==> config.mk <==
export PLATFORM = asap7
export DESIGN_NAME = johnson_bcd_framer
export DESIGN_NICKNAME = d
export VERILOG_FILES = /design/src/rtl/ring_pkg.sv /design/src/rtl/johnson_digit_decode.sv /design/src/rtl/johnson_bcd_framer.sv
export SDC_FILE = /design/constraint.sdc
export NUM_CORES = 1
export LEC_CHECK = 0
export BUFFER_PORTS_ARGS = -buffer_cell BUFx4_ASAP7_75t_R
export CAP_MARGIN = 20
export CORE_MARGIN = 2.5
export CORE_UTILIZATION = 45
export CORNER = TC
export CTS_CLUSTER_DIAMETER = 40
export DETAILED_ROUTE_END_ITERATION = 10
export GPL_TIMING_DRIVEN = 1
export PLACE_DENSITY_LB_ADDON = 0.25
export SYNTH_ARGS = -nofsm -noshare
export SYNTH_HDL_FRONTEND = slang
export SYNTH_SLANG_ARGS = --single-unit
==> constraint.sdc <==
# times in ps, capacitances in fF
create_clock -name i_clk -period 930 [get_ports i_clk]
set_clock_uncertainty 10 [all_clocks]
set_input_delay 186 -clock i_clk [delete_from_list [all_inputs] [get_ports i_clk]]
set_output_delay 186 -clock i_clk [all_outputs]
set_load 10 [all_outputs]
==> src/rtl/ring_pkg.sv <==
// Shared constants for johnson_bcd_framer: Johnson digit codes, FSM encoding, frame geometry.
// Optional macro FRAME_SEQ_EN selects the 5-byte frame carrying a sequence byte.
package ring_pkg;

    localparam logic [4:0] JC_0 = 5'b00000;
    localparam logic [4:0] JC_1 = 5'b00001;
    localparam logic [4:0] JC_2 = 5'b00011;
    localparam logic [4:0] JC_3 = 5'b00111;
    localparam logic [4:0] JC_4 = 5'b01111;
    localparam logic [4:0] JC_5 = 5'b11111;
    localparam logic [4:0] JC_6 = 5'b11110;
    localparam logic [4:0] JC_7 = 5'b11100;
    localparam logic [4:0] JC_8 = 5'b11000;
    localparam logic [4:0] JC_9 = 5'b10000;

    typedef enum logic [1:0] {
        ST_IDLE,
        ST_DEC,
        ST_CALC,
        ST_SEND
    } state_t;

    localparam int FRAME_LEN_BASE = 4;
    localparam int FRAME_LEN_SEQ  = 5;
`ifdef FRAME_SEQ_EN
    localparam int FRAME_LEN = FRAME_LEN_SEQ;
`else
    localparam int FRAME_LEN = FRAME_LEN_BASE;
`endif

    localparam int IDX_W = 3;
    typedef logic [IDX_W-1:0] idx_t;

endpackage

==> src/rtl/johnson_digit_decode.sv <==
// Combinational decode of one 5-bit Johnson-coded decimal digit; illegal codes give 0 and err.
module johnson_digit_decode
    import ring_pkg::*;
(
    input  logic [4:0] code,
    output logic [3:0] digit,
    output logic       err
);

    always_comb begin
        // NOTE: defaults first so every path assigns both outputs and no latch is inferred.
        digit = 4'd0;
        err   = 1'b0;
        case (code)
            JC_0:    digit = 4'd0;
            JC_1:    digit = 4'd1;
            JC_2:    digit = 4'd2;
            JC_3:    digit = 4'd3;
            JC_4:    digit = 4'd4;
            JC_5:    digit = 4'd5;
            JC_6:    digit = 4'd6;
            JC_7:    digit = 4'd7;
            JC_8:    digit = 4'd8;
            JC_9:    digit = 4'd9;
            default: err   = 1'b1;
        endcase
    end

endmodule

==> src/rtl/johnson_bcd_framer.sv <==
// Johnson triplet -> binary 0..999 -> byte frame on the LED bus, one byte per advance.
// Macro FRAME_SEQ_EN inserts an 8-bit frame sequence byte before the checksum.
module johnson_bcd_framer
    import ring_pkg::*;
#(
    parameter logic [3:0]  pSYNC = 4'hA,
    parameter int unsigned pHOLD = 0
)(
    input  logic       i_clk,
    input  logic       i_rst_n,
    input  logic       i_valid,
    output logic       o_ready,
    input  logic [4:0] i_100,
    input  logic [4:0] i_010,
    input  logic [4:0] i_001,
    input  logic       i_adv,
    output logic [7:0] o_byte,
    output logic       o_busy,
    output logic [2:0] o_err
);

    localparam bit         HOLD_EN   = (pHOLD > 0);
    localparam logic [7:0] HOLD_LAST = (pHOLD > 0) ? 8'(pHOLD - 1) : 8'd0;
    localparam idx_t       LAST_IDX  = idx_t'(FRAME_LEN - 1);

    state_t     state;
    logic [4:0] c100_q, c010_q, c001_q;
    logic [3:0] d100, d010, d001;
    logic [2:0] err_dec;
    logic [3:0] d100_q, d010_q, d001_q;
    logic [2:0] err_dec_q;
    logic [9:0] bin_calc, bin_q, bin_src;
    logic [2:0] err_src;
    idx_t       idx, next_idx;
    logic [7:0] hold_cnt;
    logic [7:0] b0, b1, b2, chk, next_byte;
    logic       timeout, adv;
`ifdef FRAME_SEQ_EN
    logic [7:0] seq_q;
`endif

    johnson_digit_decode u_dec_100 (.code(c100_q), .digit(d100), .err(err_dec[2]));
    johnson_digit_decode u_dec_010 (.code(c010_q), .digit(d010), .err(err_dec[1]));
    johnson_digit_decode u_dec_001 (.code(c001_q), .digit(d001), .err(err_dec[0]));

    // In CALC the frame is built from the fresh decode; in SEND from the registered result.
    always_comb begin
        bin_calc  = 10'(d100_q) * 10'd100 + 10'(d010_q) * 10'd10 + 10'(d001_q);
        err_src   = (state == ST_CALC) ? err_dec_q : o_err;
        bin_src   = (state == ST_CALC) ? bin_calc  : bin_q;
        next_idx  = (state == ST_CALC) ? '0 : idx + 1'b1;
        b0        = {pSYNC, 1'b0, err_src};
        b1        = {6'b0, bin_src[9:8]};
        b2        = bin_src[7:0];
        chk       = b0 ^ b1 ^ b2;
`ifdef FRAME_SEQ_EN
        chk       = chk ^ seq_q;
`endif
        next_byte = 8'h00;
        case (next_idx)
            3'd0:    next_byte = b0;
            3'd1:    next_byte = b1;
            3'd2:    next_byte = b2;
`ifdef FRAME_SEQ_EN
            3'd3:    next_byte = seq_q;
            3'd4:    next_byte = chk;
`else
            3'd3:    next_byte = chk;
`endif
            default: next_byte = 8'h00;
        endcase
        timeout   = HOLD_EN && (hold_cnt == HOLD_LAST);
        adv       = i_adv || timeout;
    end

    // NOTE: all state uses non-blocking assignments so every register samples pre-edge values.
    always_ff @(posedge i_clk or negedge i_rst_n) begin
        if (!i_rst_n) begin
            state     <= ST_IDLE;
            o_ready   <= 1'b1;
            o_busy    <= 1'b0;
            o_byte    <= 8'h00;
            o_err     <= 3'b000;
            c100_q    <= '0;
            c010_q    <= '0;
            c001_q    <= '0;
            d100_q    <= '0;
            d010_q    <= '0;
            d001_q    <= '0;
            err_dec_q <= '0;
            bin_q     <= '0;
            idx       <= '0;
            hold_cnt  <= '0;
`ifdef FRAME_SEQ_EN
            seq_q     <= '0;
`endif
        end else begin
            case (state)
                ST_IDLE: begin
                    if (i_valid) begin
                        c100_q  <= i_100;
                        c010_q  <= i_010;
                        c001_q  <= i_001;
                        o_ready <= 1'b0;
                        state   <= ST_DEC;
                    end
                end
                ST_DEC: begin
                    d100_q    <= d100;
                    d010_q    <= d010;
                    d001_q    <= d001;
                    err_dec_q <= err_dec;
                    state     <= ST_CALC;
                end
                ST_CALC: begin
                    bin_q    <= bin_calc;
                    o_err    <= err_dec_q;
                    idx      <= '0;
                    hold_cnt <= '0;
                    o_byte   <= next_byte;
                    o_busy   <= 1'b1;
                    state    <= ST_SEND;
                end
                ST_SEND: begin
                    if (adv) begin
                        hold_cnt <= '0;
                        if (idx == LAST_IDX) begin
                            o_byte  <= 8'h00;
                            o_busy  <= 1'b0;
                            o_ready <= 1'b1;
                            state   <= ST_IDLE;
`ifdef FRAME_SEQ_EN
                            seq_q   <= seq_q + 8'd1;
`endif
                        end else begin
                            idx    <= next_idx;
                            o_byte <= next_byte;
                        end
                    end else if (HOLD_EN) begin
                        hold_cnt <= hold_cnt + 8'd1;
                    end
                end
                default: state <= ST_IDLE;
            endcase
        end
    end

endmodule

==> asap7_excerpts/config.mk <==
# From asap7/config.mk (excerpt)
# A value set with ?= is a default, which the design's own settings replace.
export DONT_USE_CELLS          = *x1p*_ASAP7* *xp*_ASAP7*
export DONT_USE_CELLS          += SDF* ICG*
export PLACE_DENSITY ?= 0.60
export MIN_ROUTING_LAYER       ?= M2
export MIN_CLK_ROUTING_LAYER   ?= M4
export MAX_ROUTING_LAYER       ?= M7
==> asap7_excerpts/tech.lef <==
# From asap7/lef/asap7_tech_1x_201209.lef (excerpt)
LAYER M1
  TYPE ROUTING ;
  DIRECTION VERTICAL ;
  PITCH 0.036 ;
  WIDTH 0.018 ;
END M1
LAYER M2
  TYPE ROUTING ;
  DIRECTION HORIZONTAL ;
  WIDTH 0.018 ;
  PITCH 0.045 0.036 ;
END M2
LAYER M3
  TYPE ROUTING ;
  DIRECTION VERTICAL ;
  PITCH 0.036 ;
  WIDTH 0.018 ;
END M3
LAYER M4
  TYPE ROUTING ;
  DIRECTION HORIZONTAL ;
  PITCH 0.048 ;
  WIDTH 0.024 ;
END M4
LAYER M5
  TYPE ROUTING ;
  DIRECTION VERTICAL ;
  PITCH 0.048 ;
  WIDTH 0.024 ;
END M5
LAYER M6
  TYPE ROUTING ;
  DIRECTION HORIZONTAL ;
  PITCH 0.064 ;
  WIDTH 0.032 ;
END M6
LAYER M7
  TYPE ROUTING ;
  DIRECTION VERTICAL ;
  PITCH 0.064 ;
  WIDTH 0.032 ;
  TYPE ROUTING ;
  DIRECTION VERTICAL ;
END M7
# From asap7/lef/asap7sc7p5t_28_R_1x_220121a.lef (excerpt)
SITE asap7sc7p5t
  CLASS CORE ;
  SIZE 0.054 BY 0.270 ;
END asap7sc7p5t
==> asap7_excerpts/setRC.tcl <==
# From asap7/setRC.tcl (excerpt)
# kohm/um and fF/um, for estimates until the routed wires are extracted.
set_layer_rc -layer M2 -resistance 4.62311E-02 -capacitance 1.84542E-01
set_layer_rc -layer M3 -resistance 3.63251E-02 -capacitance 1.53955E-01
set_layer_rc -layer M4 -resistance 2.03083E-02 -capacitance 1.89434E-01
set_layer_rc -layer M5 -resistance 1.93005E-02 -capacitance 1.71593E-01
set_layer_rc -layer M6 -resistance 1.18619E-02 -capacitance 1.76146E-01
set_layer_rc -layer M7 -resistance 1.25311E-02 -capacitance 1.47030E-01
set_wire_rc -signal -resistance 3.23151E-02 -capacitance 1.73323E-01
set_wire_rc -clock -resistance 5.13971E-02 -capacitance 1.44549E-01
==> asap7_excerpts/cells.lib <==
/* Parts of the Liberty data used for synthesis and timing (excerpt, values as in the source).
   Cells: for some kinds of gate, the type with the most instances after synthesis of run 1. It also
   covers part of the worst setup path after synthesis of run 1. Some of that path's arcs have their
   delay table, in full. Of an arc's conditions, only those that set its delay on the path are kept.
   Units and nominal conditions, the same in each file, are given once. Other cells, attributes and
   tables are omitted. */
/* asap7/lib/NLDM/asap7sc7p5t_AO_RVT_TT_nldm_211120.lib.gz */
library (asap7sc7p5t_AO_RVT_TT_nldm_211120) {
  delay_model : table_lookup;
  capacitive_load_unit (1,ff);
  leakage_power_unit : "1pW";
  time_unit : "1ps";
  voltage_unit : "1V";
  nom_temperature : 25;
  nom_voltage : 0.7;
  operating_conditions (PVT_0P7V_25C) {
    process : 1;
    temperature : 25;
    voltage : 0.7;
  }
  lu_table_template (delay_template_7x7_x1) {
    variable_1 : input_net_transition;
    variable_2 : total_output_net_capacitance;
  }
  cell (AO21x1_ASAP7_75t_R) {
    area : 0.08748;
    leakage_power () {
      value : 121.333;
    }
    pin (Y) {
      direction : output;
      function : "(A1 * A2) + (B)";
    }
    pin (A1) {
      direction : input;
      capacitance : 0.556025;
      rise_capacitance : 0.556025;
      fall_capacitance : 0.547479;
    }
    pin (A2) {
      direction : input;
      capacitance : 0.57002;
      rise_capacitance : 0.57002;
      fall_capacitance : 0.56961;
    }
    pin (B) {
      direction : input;
      capacitance : 0.570737;
      rise_capacitance : 0.56451;
      fall_capacitance : 0.570737;
    }
  }
  cell (AO32x1_ASAP7_75t_R) {
    area : 0.11664;
    pin (Y) {
      direction : output;
      function : "(A1 * A2 * A3) + (B1 * B2)";
      timing () {
        related_pin : "B1";
        timing_sense : positive_unate;
        timing_type : combinational;
        when : "(A1 * A2 * !A3 * B2)";
        cell_fall (delay_template_7x7_x1) {
          index_1 ("5, 10, 20, 40, 80, 160, 320");
          index_2 ("0.72, 1.44, 2.88, 5.76, 11.52, 23.04, 46.08");
          values ( \
            "28.1341, 31.5512, 37.2721, 47.3542, 66.3508, 103.86, 178.565", \
            "29.5465, 33.0748, 38.6973, 48.7076, 67.7304, 105.217, 179.944", \
            "32.463, 35.9005, 41.6236, 51.7072, 70.7364, 108.23, 182.956", \
            "38.9899, 42.4135, 48.0494, 58.1368, 77.1739, 114.661, 189.391", \
            "48.9623, 52.5583, 58.47, 68.7545, 87.906, 125.388, 200.053", \
            "62.83, 66.6937, 72.8497, 83.2436, 102.449, 140.196, 214.97", \
            "81.551, 85.9403, 92.5826, 103.306, 122.666, 160.253, 235.285" \
          );
        }
      }
    }
    pin (A1) {
      direction : input;
      capacitance : 0.502399;
      rise_capacitance : 0.498511;
      fall_capacitance : 0.502399;
    }
    pin (A2) {
      direction : input;
      capacitance : 0.416872;
      rise_capacitance : 0.416872;
      fall_capacitance : 0.413182;
    }
    pin (A3) {
      direction : input;
      capacitance : 0.465327;
      rise_capacitance : 0.465327;
      fall_capacitance : 0.461051;
    }
    pin (B1) {
      direction : input;
      capacitance : 0.443051;
      rise_capacitance : 0.443051;
      fall_capacitance : 0.443037;
    }
    pin (B2) {
      direction : input;
      capacitance : 0.401133;
      rise_capacitance : 0.401133;
      fall_capacitance : 0.395474;
    }
  }
}
/* asap7/lib/NLDM/asap7sc7p5t_INVBUF_RVT_TT_nldm_220122.lib.gz */
library (asap7sc7p5t_INVBUF_RVT_TT_nldm_211120) {
  cell (INVx1_ASAP7_75t_R) {
    area : 0.04374;
    leakage_power () {
      value : 51.1588;
    }
    pin (Y) {
      direction : output;
      function : "!A";
    }
    pin (A) {
      direction : input;
      capacitance : 0.619928;
      rise_capacitance : 0.619928;
      fall_capacitance : 0.619647;
    }
  }
}
/* asap7/lib/NLDM/asap7sc7p5t_SEQ_RVT_TT_nldm_220123.lib */
library (asap7sc7p5t_SEQ_RVT_TT_nldm_220123) {
  cell (DFFASRHQNx1_ASAP7_75t_R) {
    area : 0.37908;
    leakage_power () {
      value : 288.555;
    }
    pin (QN) {
      direction : output;
      function : "IQN";
    }
    pin (CLK) {
      direction : input;
      capacitance : 0.462899;
      rise_capacitance : 0.462899;
      fall_capacitance : 0.461096;
    }
    pin (D) {
      direction : input;
      capacitance : 0.561679;
      rise_capacitance : 0.561679;
      fall_capacitance : 0.558755;
    }
    pin (RESETN) {
      direction : input;
      capacitance : 0.73979;
      rise_capacitance : 0.73979;
      fall_capacitance : 0.737324;
    }
    pin (SETN) {
      direction : input;
      capacitance : 1.07945;
      rise_capacitance : 1.07724;
      fall_capacitance : 1.07945;
    }
    ff (IQN,IQNN) {
      clear : "!SETN";
      clocked_on : "CLK";
      next_state : "!D";
      preset : "!RESETN";
    }
  }
}
/* asap7/lib/NLDM/asap7sc7p5t_SIMPLE_RVT_TT_nldm_211120.lib.gz */
library (asap7sc7p5t_SIMPLE_RVT_TT_nldm_211120) {
  lu_table_template (delay_template_7x7_x1) {
    variable_1 : input_net_transition;
    variable_2 : total_output_net_capacitance;
  }
  cell (NOR2x1_ASAP7_75t_R) {
    area : 0.08748;
    pin (Y) {
      direction : output;
      function : "(!A * !B)";
      timing () {
        related_pin : "A";
        timing_sense : negative_unate;
        timing_type : combinational;
        cell_fall (delay_template_7x7_x1) {
          index_1 ("5, 10, 20, 40, 80, 160, 320");
          index_2 ("0.72, 1.44, 2.88, 5.76, 11.52, 23.04, 46.08");
          values ( \
            "8.83461, 11.2902, 16.0554, 25.5098, 44.2262, 81.657, 156.35", \
            "10.4794, 12.9493, 17.715, 27.2421, 45.9406, 83.2895, 157.99", \
            "13.661, 16.4268, 21.2972, 30.6636, 49.3392, 86.7716, 161.498", \
            "18.1092, 21.9899, 28.065, 37.7846, 56.781, 93.8669, 168.34", \
            "24.4864, 29.4085, 37.7984, 50.833, 71.2877, 108.57, 182.611", \
            "33.0952, 39.8485, 51.2644, 69.1063, 96.1583, 137.733, 211.773", \
            "45.3213, 54.3711, 69.6452, 93.8672, 130.264, 186.34, 269.013" \
          );
        }
      }
    }
    pin (A) {
      direction : input;
      capacitance : 1.00136;
      rise_capacitance : 0.963743;
      fall_capacitance : 1.00136;
    }
    pin (B) {
      direction : input;
      capacitance : 1.01718;
      rise_capacitance : 1.01718;
      fall_capacitance : 1.01471;
    }
  }
}
# Word level (Yosys, flattened, before mapping)
# Index checks and enable logic that the tools add are counted.
# word_totals
ff_bits	58
inputBits	19
wordCells	102
# op_classes
n_addsub	3
multipliers	2
eq_ne	38
muxes	27
bitwise	2
n_reduce_logical	16
# op_table
cell	count
$pmux 4 s9	3
$eq 5x5->1 const B	15
$pmux 8 s4	1
$reduce_or 10->1	3
$mux 8	2
$pmux 8 s2	1
$eq 5x1->1 const B	3
$eq 5x2->1 const B	3
$eq 5x3->1 const B	3
$eq 5x4->1 const B	3
$logic_not 5->1	3
$mux 3	4
$add 10x4->10	1
$add 10x8->10	1
$mux 10	1
$eq 3x2->1 const B	3
$reduce_and 3->1	3
$mul 4x5->8 const B	1
$mux 1	8
$ne 2x2->1 const B	4
$pmux 2 s4	1
$xor 8x2->8	1
$xor 8x8->8	1
$mul 4x3->7 const B	1
12 further kinds	18

# Longest topological paths before layout
# Gate-level depths: netlist of run 1.
# logic_depth
word_depth	10
mapped_depth	13
mapped_depth_nobuf	11

# By module
# Synthesis of run 1 repeated with hierarchy kept, for this count alone.
# hier_totals
hier_cells	442
area_unflattened_um2	59.559
# modules_own_cells
mod	n_inst	cells_per_inst	area_per_inst_um2	seq_area_each_um2
johnson_bcd_framer	1	376	52.867	21.987
johnson_digit_decode	3	22	2.231	0.000

# Worst setup path after synthesis of run 1
# Ideal clock, no wire load.
# synth_path
path_type	register to register
start	reg d010_q[0]
end	reg o_byte[1]
setup_ps	8.8
arrival_time_ps	462.3
t_required_ps	911.2
setup_slack_ps	448.9
stages_incl_launch_ff	14
n_path_buf	2
period_less_slack_ps	481.1
path_cell_list	DFFASRHQNx1 > BUFx4f > XOR2x2 > FAx1 > INVx1 > NOR2x1 > OR4x1 > OA211x2 > OR4x1 > AO32x1 > BUFx6f > AND3x1 > OR5x1 > OA31x2
# synth_via
elab_chain_cells	10
# synth_rtl
item	line_no	rtl
start, declared	johnson_bcd_framer.sv:30	logic [3:0] d100_q, d010_q, d001_q;
start signal, assigned	johnson_bcd_framer.sv:88	d010_q <= '0;
start signal, assigned	johnson_bcd_framer.sv:110	d010_q <= d010;
$mul 4x3->7 (*)	johnson_bcd_framer.sv:48	bin_calc = 10'(d100_q) * 10'd100 + 10'(d010_q) * 10'd10 + 10'(d001_q);
$add 10x8->10 (*)	johnson_bcd_framer.sv:48	
$add 10x4->10 (*)	johnson_bcd_framer.sv:48	
$mux 10 (*)	n/a	
$xor 8x2->8	johnson_bcd_framer.sv:55	chk = b0 ^ b1 ^ b2;
$xor 8x8->8	johnson_bcd_framer.sv:55	
$pmux 8 s4 (*)	johnson_bcd_framer.sv:60	case (next_idx)
$mux 8	johnson_bcd_framer.sv:127	if (idx == LAST_IDX) begin
$mux 8	johnson_bcd_framer.sv:125	if (adv) begin
$pmux 8 s2 (*)	johnson_bcd_framer.sv:98	case (state)
end signal, assigned	johnson_bcd_framer.sv:120	o_byte <= next_byte;
end signal, assigned	johnson_bcd_framer.sv:137	o_byte <= next_byte;
end, declared	johnson_bcd_framer.sv:17	output logic [7:0] o_byte,
# Mark *: on every way between the ends. The rest lies on a longest branch, timed or not. The select of a mux whose other input is x is not followed.
# A chain may end at the register's enable or synchronous reset.

# Worst setup path in the final report of run 1
# Same ends and word-level chain as after synthesis.

# Cells and area after synthesis of run 1, for the excerpt's cell types
# synth_cells_by_type
lib_cell	count	total_area_um2
DFFASRHQNx1	58	21.987
INVx1	49	2.143
AO21x1	47	4.112
NOR2x1	23	2.012
AO32x1	12	1.400
types not in the excerpt (29)	254	27.877
total	443	59.530

# Cell delays on the worst setup path before layout of run 1
# Ideal clock, no wire load.
# synth_launch
path_type	register to register
launch_clk_at_ps	0.0
# synth_path_arcs
lib_cell	pins	edge_in_out	input_transition_ps	load_cap_fF	cell_delay_ps
DFFASRHQNx1	CLK -> QN	rise -> fall	0.0	1.00	52.9
BUFx4f	A -> Y	fall -> fall	23.8	7.41	28.6
XOR2x2	A -> Y	fall -> fall	17.2	1.49	30.0
FAx1	CI -> CON	fall -> rise	12.1	1.62	27.9
FAx1	CON -> SN	rise -> fall	50.3	0.62	19.0
INVx1	A -> Y	fall -> rise	28.6	4.03	28.8
NOR2x1	A -> Y	rise -> fall	40.4	0.55	17.3
OR4x1	B -> Y	fall -> fall	21.4	1.60	42.6
OA211x2	A1 -> Y	fall -> fall	20.3	0.55	32.9
OR4x1	B -> Y	fall -> fall	12.5	1.43	39.9
AO32x1	B1 -> Y	fall -> fall	19.2	1.20	34.5
BUFx6f	A -> Y	fall -> fall	15.1	4.36	20.6
AND3x1	A -> Y	fall -> fall	9.7	0.47	14.6
OR5x1	D -> Y	fall -> fall	6.8	1.06	47.3
OA31x2	A3 -> Y	fall -> fall	18.8	0.56	25.3
# synth_capture
arrival_time_ps	462.3
t_required_ps	911.2
setup_slack_ps	448.9

==> results.py, run 1 <==
metrics = {
    "run_status": {
        "status": "complete, no violations",
    },
    "power_and_ir_drop": {
        "p_leak_nw": 47.65,
        "power_density_nw_per_um2": 8560,
        "ir_worst_vdd_uv": 1765,
    },
    "die": {
        "fp.dieH_um": 16.50,
        "dieArea_sq_um": 272.3,
        "die-width_um": 16.50,
        "initial_core_util_pct": 46.97,
        "core_area_sq_um": 126.7,
        "num_rows": 41,
        "ios": 32,
    },
    "finish": {
        "multiInputGateArea_sq_um": 32.76,
        "regArea_sq_um": 21.99,
        "postLayoutCoreUtil_pct": 52.67,
        "finalNonFillerCells": 600,
        "nets": 535,
        "syn2layout_area_growth_pct": 12.12,
        "diodes": 0,
        "layout-drive-gt1-share_pct": 30.31,
        "nFillCells": 701,
    },
    "place": {
        "routabilityCongestion": 0.5413,
        "dp_cells": 584,
        "pre_cts_slack_ps": 343.8,
        "portBuffers": 31,
        "dp_hpwl_um": 822,
    },
    "global_routing": {
        "grt-ovfl-total": 0,
        "grt_pass1_vias": 3613,
        "grt_usage_pct": 5.020,
        "grt_max_degree": 59,
        "grt_pass1_wl_mm": 1.772,
    },
    "timing": {
        "relSlewSlack_pct": 42.54,
        "post-route-period-util_pct": 63.31,
        "setup_violations": 0,
        "tns_ps": 0,
        "worst_pin_slew_ps": 183.9,
        "setup_slack_ps": 341.2,
        "rsz0062_at_grt": "no",
        "period_minus_slack_ps": 588.8,
        "fmax_ghz": 1.698,
        "drv_slew": 0,
        "hold_viol_final": 0,
    },
    "cts": {
        "cts_tree": "built",
        "cts_setup_buffers": 0,
        "clockRootBuffer": "BUFx4",
        "cts_buffers": 9,
        "postCtsHoldBufs": 0,
        "clk_pin_slew_ps": 20,
        "clk_latency_ps": 62,
        "htreeDepth": 3,
        "cts.repair.resized": 0,
        "clk_path_buf_depth": 2,
        "numClockSinks": 58,
    },
    "yosys": {
        "synth_common_cells": "58 x DFFASRHQNx1, 49 x INVx1, 47 x AO21x1",
        "synthCells": 443,
        "synth_top_area_cell": "DFFASRHQNx1",
        "synth_ff_type": "DFFASRHQNx1",
        "synthTopCellsByArea": "DFFASRHQNx1 37%, AO21x1 6.9%, XNOR2x2 5.9%",
        "yosysWarnings": 1,
        "synth_cell_types": 34,
        "syn_area_sq_um": 59.53,
        "synth-simple-area-share_pct": 21.70,
        "netlist.area_leader.share_pct": 36.93,
        "yosysMostFrequentCell": "DFFASRHQNx1",
        "synth_compound_area_share_pct": 22.75,
        "ys_async_sr_fraction_pct": 100.0,
        "synth_fa_ha_area_share_pct": 1.910,
        "synth_comb_area_leader": "compound AO/OA/AOI/OAI gates",
        "ys_ff_latch": 58,
        "synth-xor-area-share_pct": 8.670,
        "synth-seq-area-share_pct": 36.93,
        "syn_avg_cell_area_sq_um": 0.1344,
    },
    "critical_path": {
        "crit_arrival_ps": 636,
        "startpoint_type": "register",
        "rr_worst_depth": 11,
        "slowest_delay_ps": 115,
        "r2r_setup_slack_ps": 341,
        "required_ps": 977,
        "crit_type": "register to register",
        "cp_cell_sequence": "XOR2x2 -> FAx1 -> INVx1 -> NOR2x1 -> OR4x1 -> OA211x2 -> OR4x1 -> AO32x1 -> AND3x1 -> OR5x1 -> OA31x2",
        "r2r_start": "d010_q[0]",
        "reg2reg_to": "o_byte[1]",
        "slowest_stage": "FAx1",
        "worstPathMaxFanout": 12,
        "cp-end-kind": "register",
        "cp_common_cell": "OR4x1",
    },
    "detailed_routing": {
        "wirelength_mm": 1.078,
        "avgRoutedWirePerCell_um": 1.797,
        "wl_m4_um": 96,
        "drtAntennaViolNets": 0,
        "routed-wl-m3_um": 539,
        "drt_iter0_markers": 141,
        "routed.top_layer": "M5",
        "drc": 0,
        "vias": 4102,
        "via_per_inst": 6.837,
        "drt-m2-wl_um": 413,
        "dr.pass1.iters": 4,
    },
    "flow_run": {
        "cap_violations": 0,
    },
    "min_path": {
        "min_to": "o_byte[4]",
        "hold_path.class": "register to register",
        "min_path_cells": 1,
        "hold_start": "o_byte[4]",
    },
}
[layout by cell type (no fill, tap or decap), types with 8 or more instances in the layout]
cell         instances
DFFASRHQNx1         58
TIEHIx1             58
INVx1               49
AO21x1              47
BUFx4               40
AND2x2              25
OA21x2              25
NOR2x1              23
XNOR2x2             22
NAND2x1             20
AND3x1              16
OR2x2               15
AND4x1              14
AOI21x1             12
AO32x1              12
OR4x1               10
OR3x1                9
OAI21x1              9
XOR2x2               8
OA211x2              8
AO221x1              8
[per-layer routing]
layer / vias up / track usage, %
M7: - / 0
M6: 0 / 0
M5: 0 / 1.733
M4: 27 / 2.385
M3: 146 / 9.877
M2: 2325 / 10.56
M1: 1604 / -
[final cells by class]
type                            instances  area share, %
Clock buffer                           15          2.534
Inverter                               49          3.211
Tap cell                               82          3.582
Multi-Input combinational cell        306          49.08
Tie cell                               58          3.801
Clock inverter                          1         0.1092
Timing Repair Buffer                   31          4.740
Sequential cell                        58          32.94
[sequential cells by signal, indices dropped and copies added, names as in the netlist]
register   count
c001_q         5
d100_q         4
o_byte         8
c100_q         5
o_err          3
d010_q         4
c010_q         5
err_dec_q      3
state          2
idx            3
d001_q         4
o_ready        1
bin_q         10
o_busy         1
[worst max-delay path: cells and delay by family, from the launching register on]
kind                     cells  cell delay [ps]
AND/OR/NAND/NOR              5              175
AO/OA/AOI/OAI                3              108
XOR/XNOR                     1               47
flip-flops                   1               94
adder cells (fa/ha/maj)      1              115
buffers and inverters        1               34
[metrics by stage]
| stage | power [mW] | hold slack [ps] | cell area, sq um |
|---|---|---|---|
| 2_1_floorplan | 0.4863 | 44.79 | 62.02 |
| 3_3_place_gp | 0.5118 | 46.48 | 64.98 |
| 3_5_place_dp | 0.5160 | 46.75 | 64.98 |
| 4_1_cts | 0.5746 | 46.30 | 66.75 |
| 5_1_grt | 0.5957 | 48.15 | 66.75 |
| 6_report | 0.5714 | 45.67 | 66.75 |
[where the power goes]
part	switching [mW]	leakage, nW	internal (mW)	total [mW]
clock network	0.0266	2.14	0.0324	0.0591
logic	0.168	35.4	0.179	0.348
registers	0.0479	10.1	0.117	0.165
total	0.243	47.7	0.328	0.571
[worst max-delay path by stage]
stage | start | endpoint | slack (ps)
detailed placement | d010_q[0] | o_byte[1] | 344
CTS | d010_q[0] | o_byte[1] | 342
global route | d010_q[0] | o_byte[1] | 320
global placement | d010_q[0] | o_byte[1] | 353
floorplan | d010_q[0] | o_byte[1] | 449
finish | d010_q[0] | o_byte[1] | 341
[kinds of logic (layout without fill, tap and decap cells)]
| kind of cell | count (synthesis) | count (layout) |
|---|---|---|
| XOR/XNOR | 32 | 32 |
| flip-flops | 58 | 58 |
| adder cells (fa/ha/maj) | 7 | 7 |
| AND/OR/NAND/NOR | 140 | 140 |
| buffers and inverters | 78 | 96 |
| other | 1 | 58 |
| AO/OA/AOI/OAI | 127 | 127 |
No activity file was read; power rests on OpenSTA's default activity.
==> run 2: changes to the inputs <==
--- a/config.mk
+++ b/config.mk
@@ -5,6 +5,7 @@
 export SDC_FILE = /design/constraint.sdc
 export NUM_CORES = 1
 export LEC_CHECK = 0
+export ABC_AREA = 1
 export BUFFER_PORTS_ARGS = -buffer_cell BUFx4_ASAP7_75t_R
 export CAP_MARGIN = 20
 export CORE_MARGIN = 2.5
==> constraint.sdc (replaced) <==
# times in ps, capacitances in fF
create_clock -name i_clk -period 596 [get_ports i_clk]
set_clock_uncertainty 10 [all_clocks]
set_input_delay 119.2 -clock i_clk [delete_from_list [all_inputs] [get_ports i_clk]]
set_output_delay 119.2 -clock i_clk [all_outputs]
set_load 10 [all_outputs]
==> results.py, run 2 <==
metrics = {
    "min_path": {
        "hold_path.class": "register to register",
        "hold_start": "d001_q[3]",
        "min_to": "d001_q[3]",
        "min_path_cells": 1,
    },
    "cts": {
        "clockRootBuffer": "BUFx4",
        "clk_path_buf_depth": 2,
        "clk_latency_ps": 61,
        "cts_buffers": 9,
        "cts_setup_buffers": 0,
        "numClockSinks": 58,
        "postCtsHoldBufs": 0,
        "clk_pin_slew_ps": 20,
        "cts_tree": "built",
        "htreeDepth": 3,
        "cts.repair.resized": 0,
    },
    "yosys": {
        "synth_top_area_cell": "DFFASRHQNx1",
        "ys_async_sr_fraction_pct": 100.0,
        "synth_cell_types": 39,
        "syn_area_sq_um": 57.93,
        "synth_common_cells": "69 x INVx1, 58 x DFFASRHQNx1, 58 x NOR2x1",
        "synth-seq-area-share_pct": 37.96,
        "syn_avg_cell_area_sq_um": 0.1317,
        "ys_ff_latch": 58,
        "yosysWarnings": 1,
        "netlist.area_leader.share_pct": 37.96,
        "yosysMostFrequentCell": "INVx1",
        "synth_ff_type": "DFFASRHQNx1",
        "synthCells": 440,
        "synthTopCellsByArea": "DFFASRHQNx1 38%, NOR2x1 8.8%, AO21x1 7.1%",
    },
    "finish": {
        "reg_top3": "bin_q x10, o_byte x8",
        "syn2layout_area_growth_pct": 15.48,
        "layout-drive-gt1-share_pct": 21.95,
        "regMostFlops": "bin_q",
        "finish.instance_area_sq_um": 66.89,
        "final_cell_mix": "69 x INVx1, 58 x NOR2x1, 58 x DFFASRHQNx1, 58 x TIEHIx1, 47 x AO21x1",
        "nFillCells": 692,
        "layout_commonest_cell": "INVx1",
        "largest_reg_flops": 10,
        "nets": 550,
        "diodes": 0,
    },
    "critical_path": {
        "reg2reg_to": "o_byte[0]",
        "worst-path-buf-inv": 2,
        "crit_type": "register to register",
        "required_ps": 629,
        "slowest_delay_ps": 92,
        "worstPathMaxFanout": 7,
        "critical_path.top_delay_family": "adder cells",
        "rr_worst_depth": 14,
        "startpoint_type": "register",
        "cp_cell_sequence": "XOR2x2 -> FAx1 -> INVx1 -> FAx1 -> INVx1 -> OAI21x1 -> AOI21x1 -> AOI21x1 -> OAI21x1 -> NAND2x1 -> AND2x2 -> OAI21x1 -> NAND2x1 -> AOI21x1",
        "slowest_stage": "DFFASRHQNx1",
        "cp-end-kind": "register",
        "crit_arrival_ps": 491,
        "r2r_start": "d010_q[0]",
        "r2r_setup_slack_ps": 138,
    },
    "global_routing": {
        "grt-ovfl-total": 0,
        "grt_pass1_wl_mm": 1.731,
        "grt_max_degree": 59,
        "grt_usage_pct": 4.923,
        "grt_pass1_vias": 3657,
    },
    "flow_run": {
        "cap_violations": 0,
    },
    "detailed_routing": {
        "wirelength_mm": 1.035,
        "dr.pass1.iters": 3,
        "drt_iter0_markers": 94,
        "via_per_inst": 6.176,
        "vias": 3798,
        "drc": 0,
        "drtAntennaViolNets": 0,
        "avgRoutedWirePerCell_um": 1.683,
    },
    "place": {
        "postPlaceCellArea_sq_um": 64.97,
        "portBuffers": 31,
        "dp_hpwl_um": 817.3,
        "routabilityCongestion": 0.5458,
    },
    "run_status": {
        "status": "complete, no violations",
    },
    "timing": {
        "fmax_ghz": 2.184,
        "drv_slew": 0,
        "setup_violations": 0,
        "worst_pin_slew_ps": 265.2,
        "period_minus_slack_ps": 457.8,
        "rsz0062_at_grt": "no",
        "tns_ps": 0,
        "relSlewSlack_pct": 17.12,
        "hold_viol_final": 0,
        "post-route-period-util_pct": 76.81,
    },
    "die": {
        "die-width_um": 16.35,
        "ios": 32,
        "dieArea_sq_um": 267.2,
        "num_rows": 41,
        "core_area_sq_um": 124.9,
        "initial_core_util_pct": 46.36,
        "fp.dieH_um": 16.35,
    },
}
-- run 2: cell count changes after synthesis, sizes merged, moves of 12 or more --
cell	previous run	this run
NOR2	23	62
INV	49	74
XNOR2	24	5
BUF	29	12
AND4	14	1
OR2	15	2
AOI21	12	24
NAND2	20	32
-- run 2: metal layers --
metal | track usage [%] | routed length (um) | part of all wire (%)
M7 | 0 | 0 | 0
M6 | 0 | 0 | 0
M5 | 1.283 | 20 | 1.9
M4 | 2.221 | 88 | 8.5
M3 | 9.978 | 510 | 49
M2 | 10.48 | 416 | 40
-- run 2: worst reg2reg max path, stage delays in order, from the launching register on --
cell and delay (ps):
DFFASRHQNx1 92, XOR2x2 46, FAx1 73, INVx1 28
FAx1 32, INVx1 25, OAI21x1 18, AOI21x1 16
AOI21x1 12, OAI21x1 15, NAND2x1 14, AND2x2 23
OAI21x1 13, NAND2x1 12, AOI21x1 12
-- run 2: metrics by stage --
step           hold WS, ps  util, %  cells  worst slack [ps]
4_1_cts              48.44    53.54    615             136.7
6_report             47.72    53.54    615             138.2
5_1_grt              50.39    53.54    615             115.8
3_5_place_dp         48.96    52.00    599             138.4
3_3_place_gp         48.90    52.00    599             145.0
2_1_floorplan        44.46        -    497             167.8
-- run 2: worst max-delay path by stage --
stage                          from  depth (start not counted)  slack [ps]        end
after global placement    d010_q[0]                         14         145  o_byte[0]
after floorplan           d010_q[2]                         14         168  o_byte[0]
final                     d010_q[0]                         14         138  o_byte[0]
after CTS                 d010_q[0]                         14         137  o_byte[0]
after global routing      d010_q[0]                         14         116  o_byte[0]
after detailed placement  d010_q[0]                         14         138  o_byte[0]
-- run 2: cells by family (layout without fill, tap and decap cells) --
logic type | after synthesis | in the layout | synth area share [%]
buffers and inverters | 86 | 122 | 7.777
flip-flops | 58 | 58 | 37.96
XOR/XNOR | 19 | 19 | 5.336
other | 1 | 58 | 0.07551
AO/OA/AOI/OAI | 127 | 127 | 23.81
adder cells (fa/ha/maj) | 4 | 4 | 1.284
AND/OR/NAND/NOR | 145 | 145 | 23.76
-- run 2: cell type report --
class / count / area (sq um) / area share (%)
clock buffer: 16 / 1.925 / 2.877
inverter: 74 / 3.412 / 5.100
multi-input combinational: 295 / 31.39 / 46.93
sequential: 58 / 21.99 / 32.87
tap: 82 / 2.391 / 3.575
tie: 58 / 2.537 / 3.793
timing repair buffer: 32 / 3.251 / 4.861
Power of run 2 is left out: the tool's default activity adds up to more than one toggle a clock period on the data nets, which glitch-free logic cannot reach.
==> run 3: changes to the inputs <==
==> constraint.sdc (replaced) <==
# times in ps, capacitances in fF
create_clock -name i_clk -period 370 [get_ports i_clk]
set_clock_uncertainty 10 [all_clocks]
set_input_delay 74 -clock i_clk [delete_from_list [all_inputs] [get_ports i_clk]]
set_output_delay 74 -clock i_clk [all_outputs]
set_load 10 [all_outputs]
==> results.py, run 3 (same netlist as run 2, synthesis figures left out) <==
metrics = {
    "timing": {
        "drv_slew": 0,
        "rsz0062_at_grt": "yes",
        "worst_pin_slew_ps": 169.7,
        "relSlewSlack_pct": 46.98,
        "post-route-period-util_pct": 109.3,
        "hold_viol_final": 0,
        "fmax_ghz": 2.472,
        "period_minus_slack_ps": 404.5,
        "setup_slack_ps": -34.48,
        "setup_violations": 9,
    },
    "finish": {
        "diodes": 0,
        "layout_commonest_cell": "INVx1",
        "reg_top3": "bin_q x10, o_byte x8",
        "nets": 599,
        "largest_reg_flops": 10,
        "regMostFlops": "bin_q",
        "nFillCells": 728,
        "layout-drive-gt1-share_pct": 29.95,
        "postLayoutCoreUtil_pct": 57.29,
        "syn2layout_area_growth_pct": 23.56,
        "final_cell_mix": "64 x INVx1, 58 x DFFASRHQNx1, 58 x TIEHIx1",
    },
    "cts": {
        "postCtsHoldBufs": 0,
        "cts_tree": "built",
        "clk_latency_ps": 63,
        "clk_pin_slew_ps": 20,
        "htreeDepth": 3,
        "clockRootBuffer": "BUFx4",
        "clk_path_buf_depth": 2,
        "numClockSinks": 58,
        "cts_buffers": 9,
    },
    "critical_path": {
        "worstPathMaxFanout": 4,
        "critical_path.top_delay_family": "simple AND/OR/NAND/NOR gates",
        "reg2reg_to": "o_byte[1]",
        "cp_cell_sequence": "BUFx3 -> BUFx6f -> NAND2x2 -> OAI21x1 -> INVx1 -> NAND2x1 -> NAND2x2 -> NOR2x2 -> XOR2x2 -> AOI21x1 -> AOI21x1 -> XNOR2x1 -> AOI21x1 -> INVx3 -> NAND2x2 -> NAND2x1 -> AOI21x1",
        "required_ps": 405,
        "crit_arrival_ps": 439,
        "cp_common_cell": "AOI21x1",
        "crit_type": "register to register",
        "r2r_setup_slack_ps": -34,
        "r2r_start": "d100_q[0]",
        "slowest_delay_ps": 74,
        "startpoint_type": "register",
        "slowest_stage": "DFFASRHQNx1",
        "cp-end-kind": "register",
        "worst-path-buf-inv": 4,
        "rr_worst_depth": 17,
    },
    "die": {
        "fp.dieH_um": 16.35,
        "dieArea_sq_um": 267.2,
        "initial_core_util_pct": 46.36,
        "num_rows": 41,
        "ios": 32,
        "core_area_sq_um": 124.9,
        "die-width_um": 16.35,
    },
    "detailed_routing": {
        "wl_m4_um": 102,
        "wirelength_mm": 1.069,
        "drc": 0,
        "vias": 3994,
        "routed-wl-m3_um": 532,
        "drtAntennaViolNets": 0,
        "drt-m2-wl_um": 408,
        "dr.pass1.iters": 3,
        "avgRoutedWirePerCell_um": 1.612,
        "via_per_inst": 6.024,
        "drt_iter0_markers": 88,
    },
    "run_status": {
        "status": "finished with violations",
        "violations": "negative setup slack",
    },
    "min_path": {
        "hold_path.class": "input port to async pin",
    },
    "flow_run": {
        "cap_violations": 0,
    },
    "place": {
        "portBuffers": 31,
        "routabilityCongestion": 0.5508,
        "pre_cts_slack_ps": -37.56,
        "dp_hpwl_um": 854.5,
    },
    "global_routing": {
        "grt_usage_pct": 5.101,
        "grt_pass1_wl_mm": 1.789,
        "grt_max_degree": 59,
        "grt_pass1_vias": 3845,
        "grt-ovfl-total": 0,
    },
}
## run 3: cell types whose count changed in the layout (fill, tap and decap cells not counted), moves of 3 or more
cell     change
BUFx3       +45
NAND2x1      -3
BUFx6f       +4
INVx2        +5
NAND2x2      +3
INVx1        -5
## run 3: area by class of cell
class                           instances  area, sq um  share of cell area, %
Clock buffer                           14        1.648                  2.302
Clock inverter                          1      0.07290                 0.1019
Inverter                               74        3.485                  4.869
Multi-Input combinational cell        295        31.68                  44.27
Sequential cell                        58        21.99                  30.72
Tap cell                               82        2.391                  3.341
Tie cell                               58        2.537                  3.545
Timing Repair Buffer                   81        7.771                  10.86
## run 3: stage by stage
stage               setup TNS (ps)  hold WS, ps  area, sq um  cells
floorplan                   -143.6        37.33        60.43    497
global placement            -120.3        48.49        69.21    646
detailed placement          -169.9        48.05        69.21    646
CTS                         -174.9        24.59        71.11    662
global route                -301.2        16.49        71.57    663
finish                      -164.1        15.12        71.57    663
## run 3: worst max-delay path by stage
stage                    from         to  cells past startpoint
floorplan           d010_q[2]  o_byte[0]                     14
global placement    d010_q[1]  o_byte[0]                     15
detailed placement  d010_q[1]  o_byte[1]                     16
CTS                 d100_q[0]  o_byte[0]                     15
global route        d010_q[2]  o_byte[0]                     14
finish              d100_q[0]  o_byte[1]                     17
## run 3: worst register-to-register path: cells and delay by family, from the launching register on
family / cells / stage delay [ps]
buffers and inverters: 4 / 75
AOI/OAI and AO/OA: 5 / 81
and+or+nand+nor: 6 / 91
xor gates and xnor gates: 2 / 57
DFF: 1 / 74
## run 3: what timing repair did
item                                    CTS  global route
setup buffers                             1             1
pin swaps                                25            25
gates resized for setup                   3             9
endpoints found under the setup margin    9             9
## run 3: layer usage
| metal | up-vias | part of all wire (%) | global-route usage [%] |
|---|---|---|---|
| M7 | - | 0 | 0 |
| M6 | 0 | 0 | 0 |
| M5 | 0 | 2.3 | 1.389 |
| M4 | 26 | 9.5 | 2.471 |
| M3 | 156 | 50 | 9.955 |
| M2 | 2182 | 38 | 11.11 |
| M1 | 1630 | - | - |
Power of run 3 is left out for the same reason.
